[src/rtl/bram_stream_reader.sv]
// Read-side sequencer for a BRAM with a 1-cycle registered read: sweeps `count` words
// from `base` and presents them as a valid/ready stream with `last`.
module bram_stream_reader #(
  parameter int DATA_WIDTH    = 16,
  parameter int ADDRESS_WIDTH = 11
) (
  input  logic                     clock,
  input  logic                     reset,
  input  logic                     start,
  input  logic [ADDRESS_WIDTH-1:0] base,
  input  logic [ADDRESS_WIDTH:0]   count,
  output logic                     busy,
  output logic                     done,
  output logic [ADDRESS_WIDTH-1:0] raddr,
  input  logic [DATA_WIDTH-1:0]    mem_dout,
  output logic                     out_valid,
  input  logic                     out_ready,
  output logic [DATA_WIDTH-1:0]    out_data,
  output logic                     out_last
);

  localparam int CW = ADDRESS_WIDTH + 1;

  typedef enum logic [1:0] {IDLE, RUN, DONE} state_t;

  state_t                   state, state_next;
  logic [ADDRESS_WIDTH-1:0] pointer, raddr_q;
  logic [CW-1:0]            issue_left, beat_left;
  logic                     inflight, inflight_last;
  logic                     accept, issue, pop;

  logic [DATA_WIDTH-1:0]    buf_data [2];
  logic [1:0]               buf_last;
  logic                     rd_ptr, wr_ptr;
  logic [1:0]               occupancy;

  assign out_valid = (occupancy != 2'd0);
  assign out_data  = buf_data[rd_ptr];
  assign out_last  = out_valid && buf_last[rd_ptr];
  assign pop       = out_valid && out_ready;

  // NOTE: registers use non-blocking assignments so every flop samples pre-edge values.
  always_ff @(posedge clock) begin
    if (reset) state <= IDLE;
    else       state <= state_next;
  end

  always_comb begin
    // NOTE: every signal gets a default first so no path through the case infers a latch.
    state_next = state;
    busy       = 1'b0;
    done       = 1'b0;
    accept     = 1'b0;
    issue      = 1'b0;
    raddr      = raddr_q;
    case (state)
      IDLE: begin
        accept = start;
        if (start) state_next = (count == '0) ? DONE : RUN;
      end
      RUN: begin
        busy = 1'b1;
        // Issue only if the word it returns is guaranteed a free buffer slot on arrival.
        issue = (issue_left != '0) &&
                (({1'b0, occupancy} + {2'b00, inflight}) <= (3'd1 + {2'b00, pop}));
        if (issue) raddr = pointer;
        if (pop && (beat_left == CW'(1))) state_next = DONE;
      end
      DONE: begin
        done       = 1'b1;
        state_next = IDLE;
      end
      default: state_next = IDLE;
    endcase
  end

  always_ff @(posedge clock) begin
    if (reset) begin
      pointer       <= '0;
      raddr_q       <= '0;
      issue_left    <= '0;
      beat_left     <= '0;
      inflight      <= 1'b0;
      inflight_last <= 1'b0;
      rd_ptr        <= 1'b0;
      wr_ptr        <= 1'b0;
      occupancy     <= 2'd0;
    end else begin
      raddr_q       <= raddr;
      inflight      <= issue;
      inflight_last <= issue && (issue_left == CW'(1));
      if (accept) begin
        pointer    <= base;
        issue_left <= count;
        beat_left  <= count;
      end else begin
        if (issue) begin
          pointer    <= pointer + ADDRESS_WIDTH'(1);
          issue_left <= issue_left - CW'(1);
        end
        if (pop) beat_left <= beat_left - CW'(1);
      end
      if (inflight) wr_ptr <= ~wr_ptr;
      if (pop)      rd_ptr <= ~rd_ptr;
      case ({inflight, pop})
        2'b10:   occupancy <= occupancy + 2'd1;
        2'b01:   occupancy <= occupancy - 2'd1;
        default: occupancy <= occupancy;
      endcase
    end
  end

  // NOTE: buffer storage is not reset; occupancy alone decides which entries are live.
  always_ff @(posedge clock) begin
    if (inflight) begin
      buf_data[wr_ptr] <= mem_dout;
      buf_last[wr_ptr] <= inflight_last;
    end
  end

endmodule

[config.mk]
export PLATFORM = asap7
export DESIGN_NAME = bram_stream_reader
export DESIGN_NICKNAME = d
export VERILOG_FILES = /design/src/rtl/bram_stream_reader.sv
export SDC_FILE = /design/constraint.sdc
export NUM_CORES = 1
export LEC_CHECK = 0
export BUFFER_PORTS_ARGS = -buffer_cell BUFx2_ASAP7_75t_R
export CORE_MARGIN = 1
export CORE_UTILIZATION = 40
export CORNER = TC
export DETAILED_ROUTE_END_ITERATION = 10
export PLACE_DENSITY_LB_ADDON = 0.25
export SLEW_MARGIN = 20
export SYNTH_ARGS = -nofsm -noshare
export SYNTH_HDL_FRONTEND = slang
export SYNTH_SLANG_ARGS = --single-unit
[constraint.sdc]
# times in ps, capacitances in fF
create_clock -name clock -period 830 [get_ports clock]
set_input_delay 166 -clock clock [delete_from_list [all_inputs] [get_ports clock]]
set_output_delay 166 -clock clock [all_outputs]
set_load 1 [all_outputs]
== Yosys cells after proc, flatten, opt, wreduce, memory -nomap -nowiden ==
Memory sizes are Yosys's and may differ from the RTL's. A register that Yosys moved wholly into a read port is not among the register bits.
Cells that the tools add are included.

* Register bits after elaboration: 56
* RAM bits: 32
* Bits of input ports: 43
* Output and inout port bits: 31
* Logic and storage cells: 73
* Memories: 1

* $add $sub $neg: 7
* $lt $le $gt $ge: 4
* Equal/unequal tests: 8
* Multiplexer cells: 26
* Bitwise gates (word level): 2
* Reductions and logical operators: 14

{| class="wikitable"
|+ Memory list
! name !! depth !! bits a word !! rd ports !! clocked after memory_dff !! wr ports !! RTL line !! source
|-
| buf_data || 2 || 16 || 1 || 1 || 1 || 32 || <nowiki>logic [DATA_WIDTH-1:0] buf_data [2];</nowiki>
|}

{| class="wikitable"
|+ Operator list
! kind !! number
|-
| 12-bit 2-to-1 mux || 4
|-
| 11-bit 2-to-1 mux || 4
|-
| 12-bit by 1-bit equality test with 1-bit output, second input constant || 2
|-
| 12-bit by 1-bit subtractor with 12-bit output, second input constant || 2
|-
| 12-bit logical NOT || 1
|-
| 12-bit nonzero test || 1
|-
| 11-bit by 1-bit adder with 11-bit output, second input constant || 1
|-
| 1-bit 2-to-1 mux || 11
|-
| 2-bit one-hot mux with 2 select lines || 2
|-
| 2-bit nonzero test || 4
|-
| 1-bit logical AND || 6
|-
| 2-bit 2-to-1 mux || 3
|-
| 2-bit by 1-bit equality test with 1-bit output, second input constant || 2
|-
| 2-bit equality test, second input constant || 2
|-
| 1-bit by 2-bit < comparator with 1-bit output, second input constant || 2
|-
| 2-bit inequality test, second input constant || 2
|-
| 2-bit by 1-bit adder with 3-bit output || 1
|-
| 3-bit by 2-bit less-or-equal comparator with 1-bit output || 1
|-
| 1-bit by 1-bit adder with 2-bit output, first input constant || 1
|-
| 2-bit by 1-bit adder with 2-bit output, second input constant || 1
|-
| 2-bit bitwise mux || 1
|-
| 2-bit logical NOT || 1
|-
| 1-bit NOT || 2
|-
| 2-bit AND reduction || 1
|-
| 3 further kinds || 3
|}

== Logic depth before layout (Yosys ltp) ==
Gate-level depths: netlist of the first run.

* Word-level depth: 8
* Mapped depth: 8
* Gate-level depth less buffers: 6

== Worst setup path before layout of the first run ==
No wires, ideal clock.

* Kind: in2out
* Start point: in out_ready
* End point: out raddr[0]
* Data arrival time: 351.4 ps
* Required time: 664.0 ps
* Path slack: 312.6 ps
* Cell stages on the path: 6
* Buffers on the path: 2
* Cells stage by stage: AO21x1 > OAI21x1 > OR3x2 > BUFx2 > BUFx3 > AOI21x1

* Longest elaborated chain between the ends: 6

{| class="wikitable"
|+ RTL lines
! item !! RTL line !! source
|-
| from (decl) || 17 || <nowiki>input logic out_ready,</nowiki>
|-
| 1-bit logical AND || 40 || <nowiki>assign pop = out_valid && out_ready;</nowiki>
|-
| 1-bit by 1-bit adder with 2-bit output || 65 || <nowiki>(({1'b0, occupancy} + {2'b00, inflight}) <= (3'd1 + {2'b00, pop}));</nowiki>
|-
| 3-bit by 2-bit less-or-equal comparator with 1-bit output || 65 ||
|-
| 1-bit logical AND || 64 || <nowiki>issue = (issue_left != '0) &&</nowiki>
|-
| 11-bit 2-to-1 mux || 66 || <nowiki>if (issue) raddr = pointer;</nowiki>
|-
| 11-bit 2-to-1 mux || 56 || <nowiki>case (state)</nowiki>
|-
| to (decl) || 14 || <nowiki>output logic [ADDRESS_WIDTH-1:0] raddr,</nowiki>
|}

Every way passes these cells.

== Final worst setup path of the first run ==
* Start point: in out_ready
* End point: out raddr[9]

Same word-level chain as after synthesis.

==> results of run 1 <==
cell type report:
type | instances | area [µm²]
Inverter | 44 | 1.95
Multi-Input combinational cell | 348 | 36.0
Clock inverter | 3 | 0.219
Fill cell | 808 | 88.9
Timing Repair Buffer | 76 | 5.58
Tap cell | 94 | 2.74
Clock buffer | 13 | 1.75
Sequential cell | 89 | 26.0
cells by family after synthesis:
group | share of synthesized area
compound gates | 0.263
buf+inv | 0.0678
flops | 0.391
simple gates | 0.240
xor+xnor | 0.0386
sequential cells by signal, summed over array words and instances, names as in the netlist, named ones only:
| signal | count |
|---|---|
| buf_data | 32 |
| buf_last | 2 |
| inflight | 1 |
| raddr_q | 11 |
| wr_ptr | 1 |
| issue_left | 12 |
| beat_left | 12 |
| inflight_last | 1 |
| rd_ptr | 1 |
| pointer | 11 |
| occupancy | 2 |
| state | 2 |
where the power goes:
group	switching (mW)	total, mW	internal (mW)	leakage, nW
logic	0.0708	0.162	0.0914	38.6
clock network	0.0433	0.0847	0.0413	2.53
registers	0.0259	0.204	0.178	20.1
total	0.140	0.451	0.311	61.1
stage by stage:
stage / hold slack, ps / cells / setup WS [ps] / area (µm²) / total power [mW]
floorplan: 57.3 / 515 / 313 / 66.4 / 0.341
global placement: 61.0 / 651 / 214 / 72.2 / 0.371
detailed placement: 61.0 / 651 / 210 / 72.2 / 0.373
CTS: 61.3 / 667 / 209 / 74.2 / 0.454
global route: 62.7 / 667 / 195 / 74.2 / 0.468
finish: 60.7 / 667 / 205 / 74.2 / 0.451
worst register-to-register path, delay by kind of cell (launching register included):
kind | cells | stage delay [ps]
AOI/OAI and AO/OA | 2 | 78
DFF | 1 | 75
and+or+nand+nor | 3 | 201
placed cells by master, fill, tap and decap left out, drive strengths merged, types with 2 or more instances in the layout:
cell,instances
AND2,31
AND3,18
AND4,14
AND5,3
AO21,51
AO221,3
AO32,8
AOI21,27
AOI211,11
AOI22,3
BUF,89
DFFHQN,89
INV,47
NAND2,35
NOR2,47
OA21,38
OA211,7
OAI21,2
OAI22,4
OR2,5
OR3,10
OR4,6
OR5,4
XNOR2,7
XOR2,9
worst min path at each step:
stage	from	to	slack, ps	cells after the start
floorplan	pointer[1]	pointer[1]	57	1
global placement	raddr_q[10]	raddr_q[10]	61	1
detailed placement	raddr_q[5]	raddr_q[5]	61	1
CTS	raddr_q[8]	raddr_q[8]	61	1
global route	raddr_q[4]	raddr_q[4]	63	1
finish	raddr_q[5]	raddr_q[5]	61	1
routing by layer:
| layer | track usage | up-vias | wire length [µm] |
|---|---|---|---|
| M1 | - | 1874 | - |
| M2 | 0.165 | 2476 | 549 |
| M3 | 0.134 | 258 | 580 |
| M4 | 0.0229 | 50 | 100 |
| M5 | 0.0312 | 0 | 54 |
| M6 | 0 | 0 | 0 |
| M7 | 0 | - | 0 |
==> flow_summary.ini, run 1 <==
[synth]
post-synth-top-count-cell = DFFHQNx1
synthTopCellsByCount = 89 x DFFHQNx1, 51 x AO21x1, 47 x NOR2x1
syn_avg_cell_area_um2 = 0.129
ys_types = 33
netlist_instances = 515
synth_warnings = 1
yosys_most_used_dff = DFFHQNx1
ys_seq_area_frac = 0.391
synth_nets = 558
synthTopCellsByArea = DFFHQNx1 39%, AO21x1 6.7%, NOR2x1 6.2%, OA21x2 5.8%, AOI21x1 4.7%
syn_area_um2 = 66.4
synth_top_cell_by_area = DFFHQNx1
yosysTopAreaCellShare = 0.391
yosys_register_bits = 89
async_flop_share = 0

[floorplan]
coreArea_um2 = 163
ioPinCount = 74
dieArea_um2 = 222
initial_core_util = 0.407
die_y_um = 14.9
fp.dieW_um = 14.9
rows = 47

[global_routing]
grt_pass1_wl_um = 2090
grt_pass1_vias = 4433
track_usage = 0.0720
grt_max_degree = 38
grt.overflow.total = 0

[clock_network]
post_cts_resized = 0
max-clock-path-buffers = 2
numCtsBuffers = 9
cts_root_buf = BUFx4
cts_hold_repair.buffers = 0
clk_latency_ps = 66
clk_pin_slew_ps = 27
tritoncts = built
cts_sinks = 89
ctsHtreeMaxLevel = 3
cts_setup_buffers = 0

[placement]
hpwl_um = 905
portBuffers = 73
gp_congestion = 0.541

[hold_path]
min_path_type = flop to flop

[worst_setup_path]
path_buf_inv = 2
cp.depth = 7
cp.required_ps = 664
r2r-start = issue_left[1]
reg2reg_to = pointer[2]
crit_path_max_fanout = 26
crit_path_end_kind = primary output
crit_chain = BUFx2 -> AO21x1 -> OA21x2 -> AND3x1 -> AND2x2 -> AOI21x1 -> BUFx2
critPathMostFrequentCell = BUFx2
arrival_ps = 459
crit_type = input port to primary output
crit_family = simple AND/OR/NAND/NOR gates
startpoint = out_ready
crit_path_end = raddr[9]
critPathLaunchType = input port
crit_slowest_cell = AND3x1
rrSetupSlack_ps = 468
ff2ff_path_depth = 5
slowest_delay_ps = 102

[power]
irDropWorstVdd_uv = 1190
power_leakage_nw = 61.1
p_per_area_nw_per_um2 = 6080

[detailed_routing]
ant_nets = 0
detail_route.vias_per_cell = 6.98
drt-initial-drc-count = 63
wl_um = 1280
routedWlPerCell_um = 1.93
route.detailed.drc = 0
firstDrtPassIters = 4
vias = 4658

[sta]
fin_crit_sh = 0.754
skew_ps = 4.73
setup_viol = 0
finalSetupTns_ps = 0
achievable-frequency_mhz = 1600
hold_violations = 0
maxSlewViolCount = 0
tightest_slew_ps = 208
slew_headroom = 0.351
layout_min_cycle_time_ps = 625
rsz0062_at_grt = false

[layout]
insertedDiodeCount = 0
final_util = 0.455
post_route_cells_drive_above_1_share = 0.337
syn_to_final_growth_pct = 11.7
fin_nets = 611

[job]
max_cap_violations = 0

[outcome]
status = finished, final reports clean
Note: power is estimated with default switching activity, not from simulation.
==> run 2: changes to the inputs <==
- clock period: 830 -> 542 ps (I/O delays scaled with it)
==> run 2 against run 1 <==
  * Register-to-register slack got worse by 290 ps
  * Clock power up 69%
  * Clock skew down 0.47 ps
  * Worst hold slack got worse by 0.38 ps
  * Combinational power rose by 54%
  * Wire length is 0.70% higher
  * Sequential share of layout area shrank 0.25 points
  * Sequential power grew 53%
  * Via count down 0.88%
  * Die area unchanged
  * Non-clock buffer count grew 3
  * Largest cell class unchanged
  * Largest power group unchanged
==> flow_summary.ini, run 2 (same netlist as run 1, synthesis figures left out) <==
[layout]
largest_reg_flops = 32
top_register = buf_data
ff_latch_area_um2 = 26.0
insertedDiodeCount = 0
layout_commonest_cell = DFFHQNx1
post_route_cells_drive_above_1_share = 0.340
fin_nets = 614
syn_to_final_growth_pct = 12.5
reg_top3 = buf_data x32, beat_left x12, issue_left x12
multiInputGateArea_um2 = 36.0
fillers = 801
final_cell_mix = 89 x DFFHQNx1, 74 x BUFx2, 51 x AO21x1

[sta]
skew_ps = 4.26
tightest_slew_ps = 182
setup_viol = 0
slew_headroom = 0.431
finalSetupTns_ps = 0
layout_min_cycle_time_ps = 495
fin_crit_sh = 0.914
rsz0062_at_grt = false
achievable-frequency_mhz = 2020
maxSlewViolCount = 0
hold_violations = 0

[power]
irDropWorstVdd_uv = 2460
p_per_area_nw_per_um2 = 9440
totalPowerFinal_mw = 0.705
power_leakage_nw = 62.0

[detailed_routing]
firstDrtPassIters = 4
wl_m4_um = 91
drt-initial-drc-count = 80
routedWlPerCell_um = 1.93
route.detailed.drc = 0
ant_nets = 0
wl_m3_um = 589
vias = 4617
drt-m2-wl_um = 564
wl_um = 1290
detail_route.vias_per_cell = 6.89

[worst_setup_path]
slowest_delay_ps = 74
crit_path_max_fanout = 27
path_buf_inv = 1
ff2ff_path_depth = 6
crit_chain = AND4x1 -> AND3x1 -> OR3x2 -> AOI21x1 -> BUFx2
critPathLaunchType = flop
cp.required_ps = 434
crit_slowest_cell = DFFHQNx1
r2r-start = issue_left[1]
crit_path_end_kind = primary output
crit_type = flop to primary output
crit_family = simple AND/OR/NAND/NOR gates
arrival_ps = 387
reg2reg_to = pointer[8]
rrSetupSlack_ps = 175

[clock_network]
cts_sinks = 89
cts_root_buf = BUFx4
tritoncts = built
numCtsBuffers = 9
clk_latency_ps = 65
cts_hold_repair.buffers = 0
cts_setup_buffers = 0
ctsHtreeMaxLevel = 3
post_cts_resized = 0
clk_pin_slew_ps = 26
max-clock-path-buffers = 2

[placement]
hpwl_um = 921
portBuffers = 73
gp_congestion = 0.548

[floorplan]
dieArea_um2 = 222
fp.dieW_um = 14.9
ioPinCount = 74
coreArea_um2 = 163
rows = 47
die_y_um = 14.9
initial_core_util = 0.407

[hold_path]
min_from = pointer[1]
hold_end = pointer[1]
hold_depth = 1
min_path_type = flop to flop

[global_routing]
grt_pass1_wl_um = 2070
track_usage = 0.0711
grt_max_degree = 36
grt.overflow.total = 0
grt_pass1_vias = 4363

[job]
max_cap_violations = 0

[outcome]
status = finished, final reports clean
==> run 2: worst register-to-register path, stage delays in order, from the launching register on <==
cell      delay, ps
DFFHQNx1         74
AND4x1           66
AND3x1           50
OR3x2            72
BUFx3            47
OA21x2           26
OA21x2           21
==> run 2: worst max path at each step <==
stage	start	end	slack (ps)	cells past startpoint
2_1_floorplan	out_ready	raddr[0]	140	6
3_3_place_gp	out_ready	raddr[9]	71	7
3_5_place_dp	out_ready	raddr[8]	69	7
4_1_cts	issue_left[1]	raddr[8]	50	6
5_1_grt	issue_left[1]	raddr[8]	32	6
6_report	issue_left[1]	raddr[9]	47	5
==> run 2: stage by stage <==
stage               hold WS, ps  utilization  cells  area, µm²  setup WS [ps]
global route               57.8        0.458    670       74.7           32.4
floorplan                  57.3            -    515       66.4            140
global placement           60.9        0.444    654       72.5           70.9
finish                     60.4        0.458    670       74.7           46.7
CTS                        59.7        0.458    670       74.7           50.5
detailed placement         61.1        0.444    654       72.5           68.9
==> run 2: layout make-up <==
class                           count  area share
Clock buffer                       14      0.0281
Timing Repair Buffer               79      0.0783
Inverter                           44      0.0262
Clock inverter                      2     0.00195
Tap cell                           94      0.0367
Multi-Input combinational cell    348       0.481
Sequential cell                    89       0.347
==> run 2: routing by layer <==
metal / vias up / global-route usage / share of wire
M7: - / 0 / 0
M6: 0 / 0 / 0
M5: 0 / 0.0275 / 0.036
M4: 46 / 0.0180 / 0.070
M3: 240 / 0.132 / 0.46
M2: 2451 / 0.170 / 0.44
M1: 1880 / - / -
==> run 2: report_power, final <==
| group | internal [mW] | total (mW) | switching (mW) |
|---|---|---|---|
| clock network | 0.0765 | 0.143 | 0.0664 |
| logic | 0.140 | 0.250 | 0.109 |
| registers | 0.273 | 0.313 | 0.0392 |
==> run 3: changes to the inputs <==
- PLACE_DENSITY: not set -> 0.59
- PLACE_DENSITY_LB_ADDON: 0.25 -> not set
==> run 3 against run 2 <==
  * Register-to-register slack worse by 11 ps
  * Sequential share of layout area about the same
  * First-iteration DRC count decreased by 11%
  * Worst hold slack better by 0.18 ps
  * Critical path type unchanged
  * Critical endpoint is now raddr[8]
==> flow_summary.ini, run 3 (same netlist as run 1, synthesis figures left out) <==
[detailed_routing]
drt-initial-drc-count = 71
wl_um = 1330
vias = 4655
firstDrtPassIters = 4
route.detailed.drc = 0
routedWlPerCell_um = 1.99
detail_route.vias_per_cell = 6.95
ant_nets = 0

[sta]
setup_viol = 0
skew_ps = 4.19
maxSlewViolCount = 0
finalSetupTns_ps = 0
layout_min_cycle_time_ps = 503
fin_crit_sh = 0.928
slew_headroom = 0.431
tightest_slew_ps = 182
rsz0062_at_grt = false
achievable-frequency_mhz = 1990
hold_violations = 0

[layout]
layout_commonest_cell = DFFHQNx1
insertedDiodeCount = 0
top_register = buf_data
reg_top3 = buf_data x32, beat_left x12, issue_left x12
post_route_cells_drive_above_1_share = 0.340
largest_reg_flops = 32
final_cell_mix = 89 x DFFHQNx1, 73 x BUFx2, 51 x AO21x1
design_area_um2 = 74.6
syn_to_final_growth_pct = 12.3
fin_nets = 614

[clock_network]
cts_setup_buffers = 0
cts_root_buf = BUFx4
post_cts_resized = 0
clk_pin_slew_ps = 30
numCtsBuffers = 9
cts_sinks = 89
ctsHtreeMaxLevel = 3
cts_hold_repair.buffers = 0
tritoncts = built
max-clock-path-buffers = 2
clk_latency_ps = 65

[worst_setup_path]
reg2reg_to = pointer[2]
cp.required_ps = 434
startpoint = issue_left[1]
ff2ff_path_depth = 6
r2r-start = issue_left[1]
rrSetupSlack_ps = 164
crit_path_end = raddr[8]
crit_path_end_kind = primary output
crit_path_max_fanout = 19
critPathLaunchType = flop
crit_type = flop to primary output
arrival_ps = 394

[placement]
gp_congestion = 0.565
hpwl_um = 943
portBuffers = 73
place_area_um2 = 72.5

[floorplan]
fp.dieW_um = 14.9
die_y_um = 14.9
rows = 47
ioPinCount = 74
coreArea_um2 = 163
initial_core_util = 0.407
dieArea_um2 = 222

[global_routing]
grt_pass1_wl_um = 2130
grt_max_degree = 36
track_usage = 0.0736
grt_pass1_vias = 4430
grt.overflow.total = 0

[power]
power_leakage_nw = 61.9
irDropWorstVdd_uv = 2090
totalPowerFinal_mw = 0.702
p_per_area_nw_per_um2 = 9410

[outcome]
status = finished, final reports clean

[hold_path]
min_path_type = flop to flop

[job]
max_cap_violations = 0
-- run 3: cell types whose count changed in the layout (fill, tap and decap cells not counted) --
cell / previous run / this run
BUFx10: 0 / 5
BUFx2: 74 / 73
BUFx24: 2 / 0
BUFx4f: 2 / 1
INVx3: 3 / 1
INVx5: 0 / 1
-- run 3: worst min path at each step --
stage | to | cells after the start | slack, ps | from
5_1_grt | buf_data[1][2] | 2 | 58 | mem_dout[2]
4_1_cts | buf_data[0][8] | 2 | 61 | mem_dout[8]
3_3_place_gp | raddr_q[1] | 1 | 61 | raddr_q[1]
6_report | raddr_q[1] | 1 | 61 | raddr_q[1]
2_1_floorplan | pointer[1] | 1 | 57 | pointer[1]
3_5_place_dp | pointer[1] | 1 | 61 | pointer[1]
-- run 3: per-stage QoR --
step                hold WS (ps)  instances  setup slack (ps)  utilization
floorplan                   57.3        515               140            -
global placement            61.0        654              64.9        0.444
detailed placement          60.6        654              61.6        0.444
CTS                         60.7        670              41.6        0.458
global route                57.8        670              22.3        0.458
finish                      60.5        670              39.1        0.458
-- run 3: worst max-delay path: stages, from the launching register on --
cell and delay, ps:
DFFHQNx1 74, AND4x1 48, NAND3x1 33, AND3x1 90, AND2x2 46, AOI21x1 10
BUFx2 25
-- run 3: area by class of cell --
| cell class | instances | area [µm²] |
|---|---|---|
| clock buffers | 15 | 2.06 |
| multi-input cells | 348 | 36.0 |
| well taps | 94 | 2.74 |
| clock inverters | 1 | 0.102 |
| repair buffers | 79 | 5.85 |
| inverters | 44 | 1.95 |
| flip-flops and latches | 89 | 26.0 |
| fillers | 847 | 88.5 |
-- run 3: per-layer routing --
| layer | GRT usage | wire, µm | vias to the layer above |
|---|---|---|---|
| M6 | 0 | 0 | 0 |
| M3 | 0.140 | 624 | 247 |
| M1 | - | - | 1880 |
| M4 | 0.0212 | 113 | 43 |
| M5 | 0.0281 | 50 | 0 |
| M2 | 0.171 | 544 | 2485 |
| M7 | 0 | 0 | - |
-- run 3: where the power goes --
part	leakage [nW]	total (mW)	internal [mW]	switching, mW
Combinational	38.9	0.250	0.140	0.110
Clock	2.87	0.139	0.0729	0.0665
Sequential	20.1	0.313	0.273	0.0396
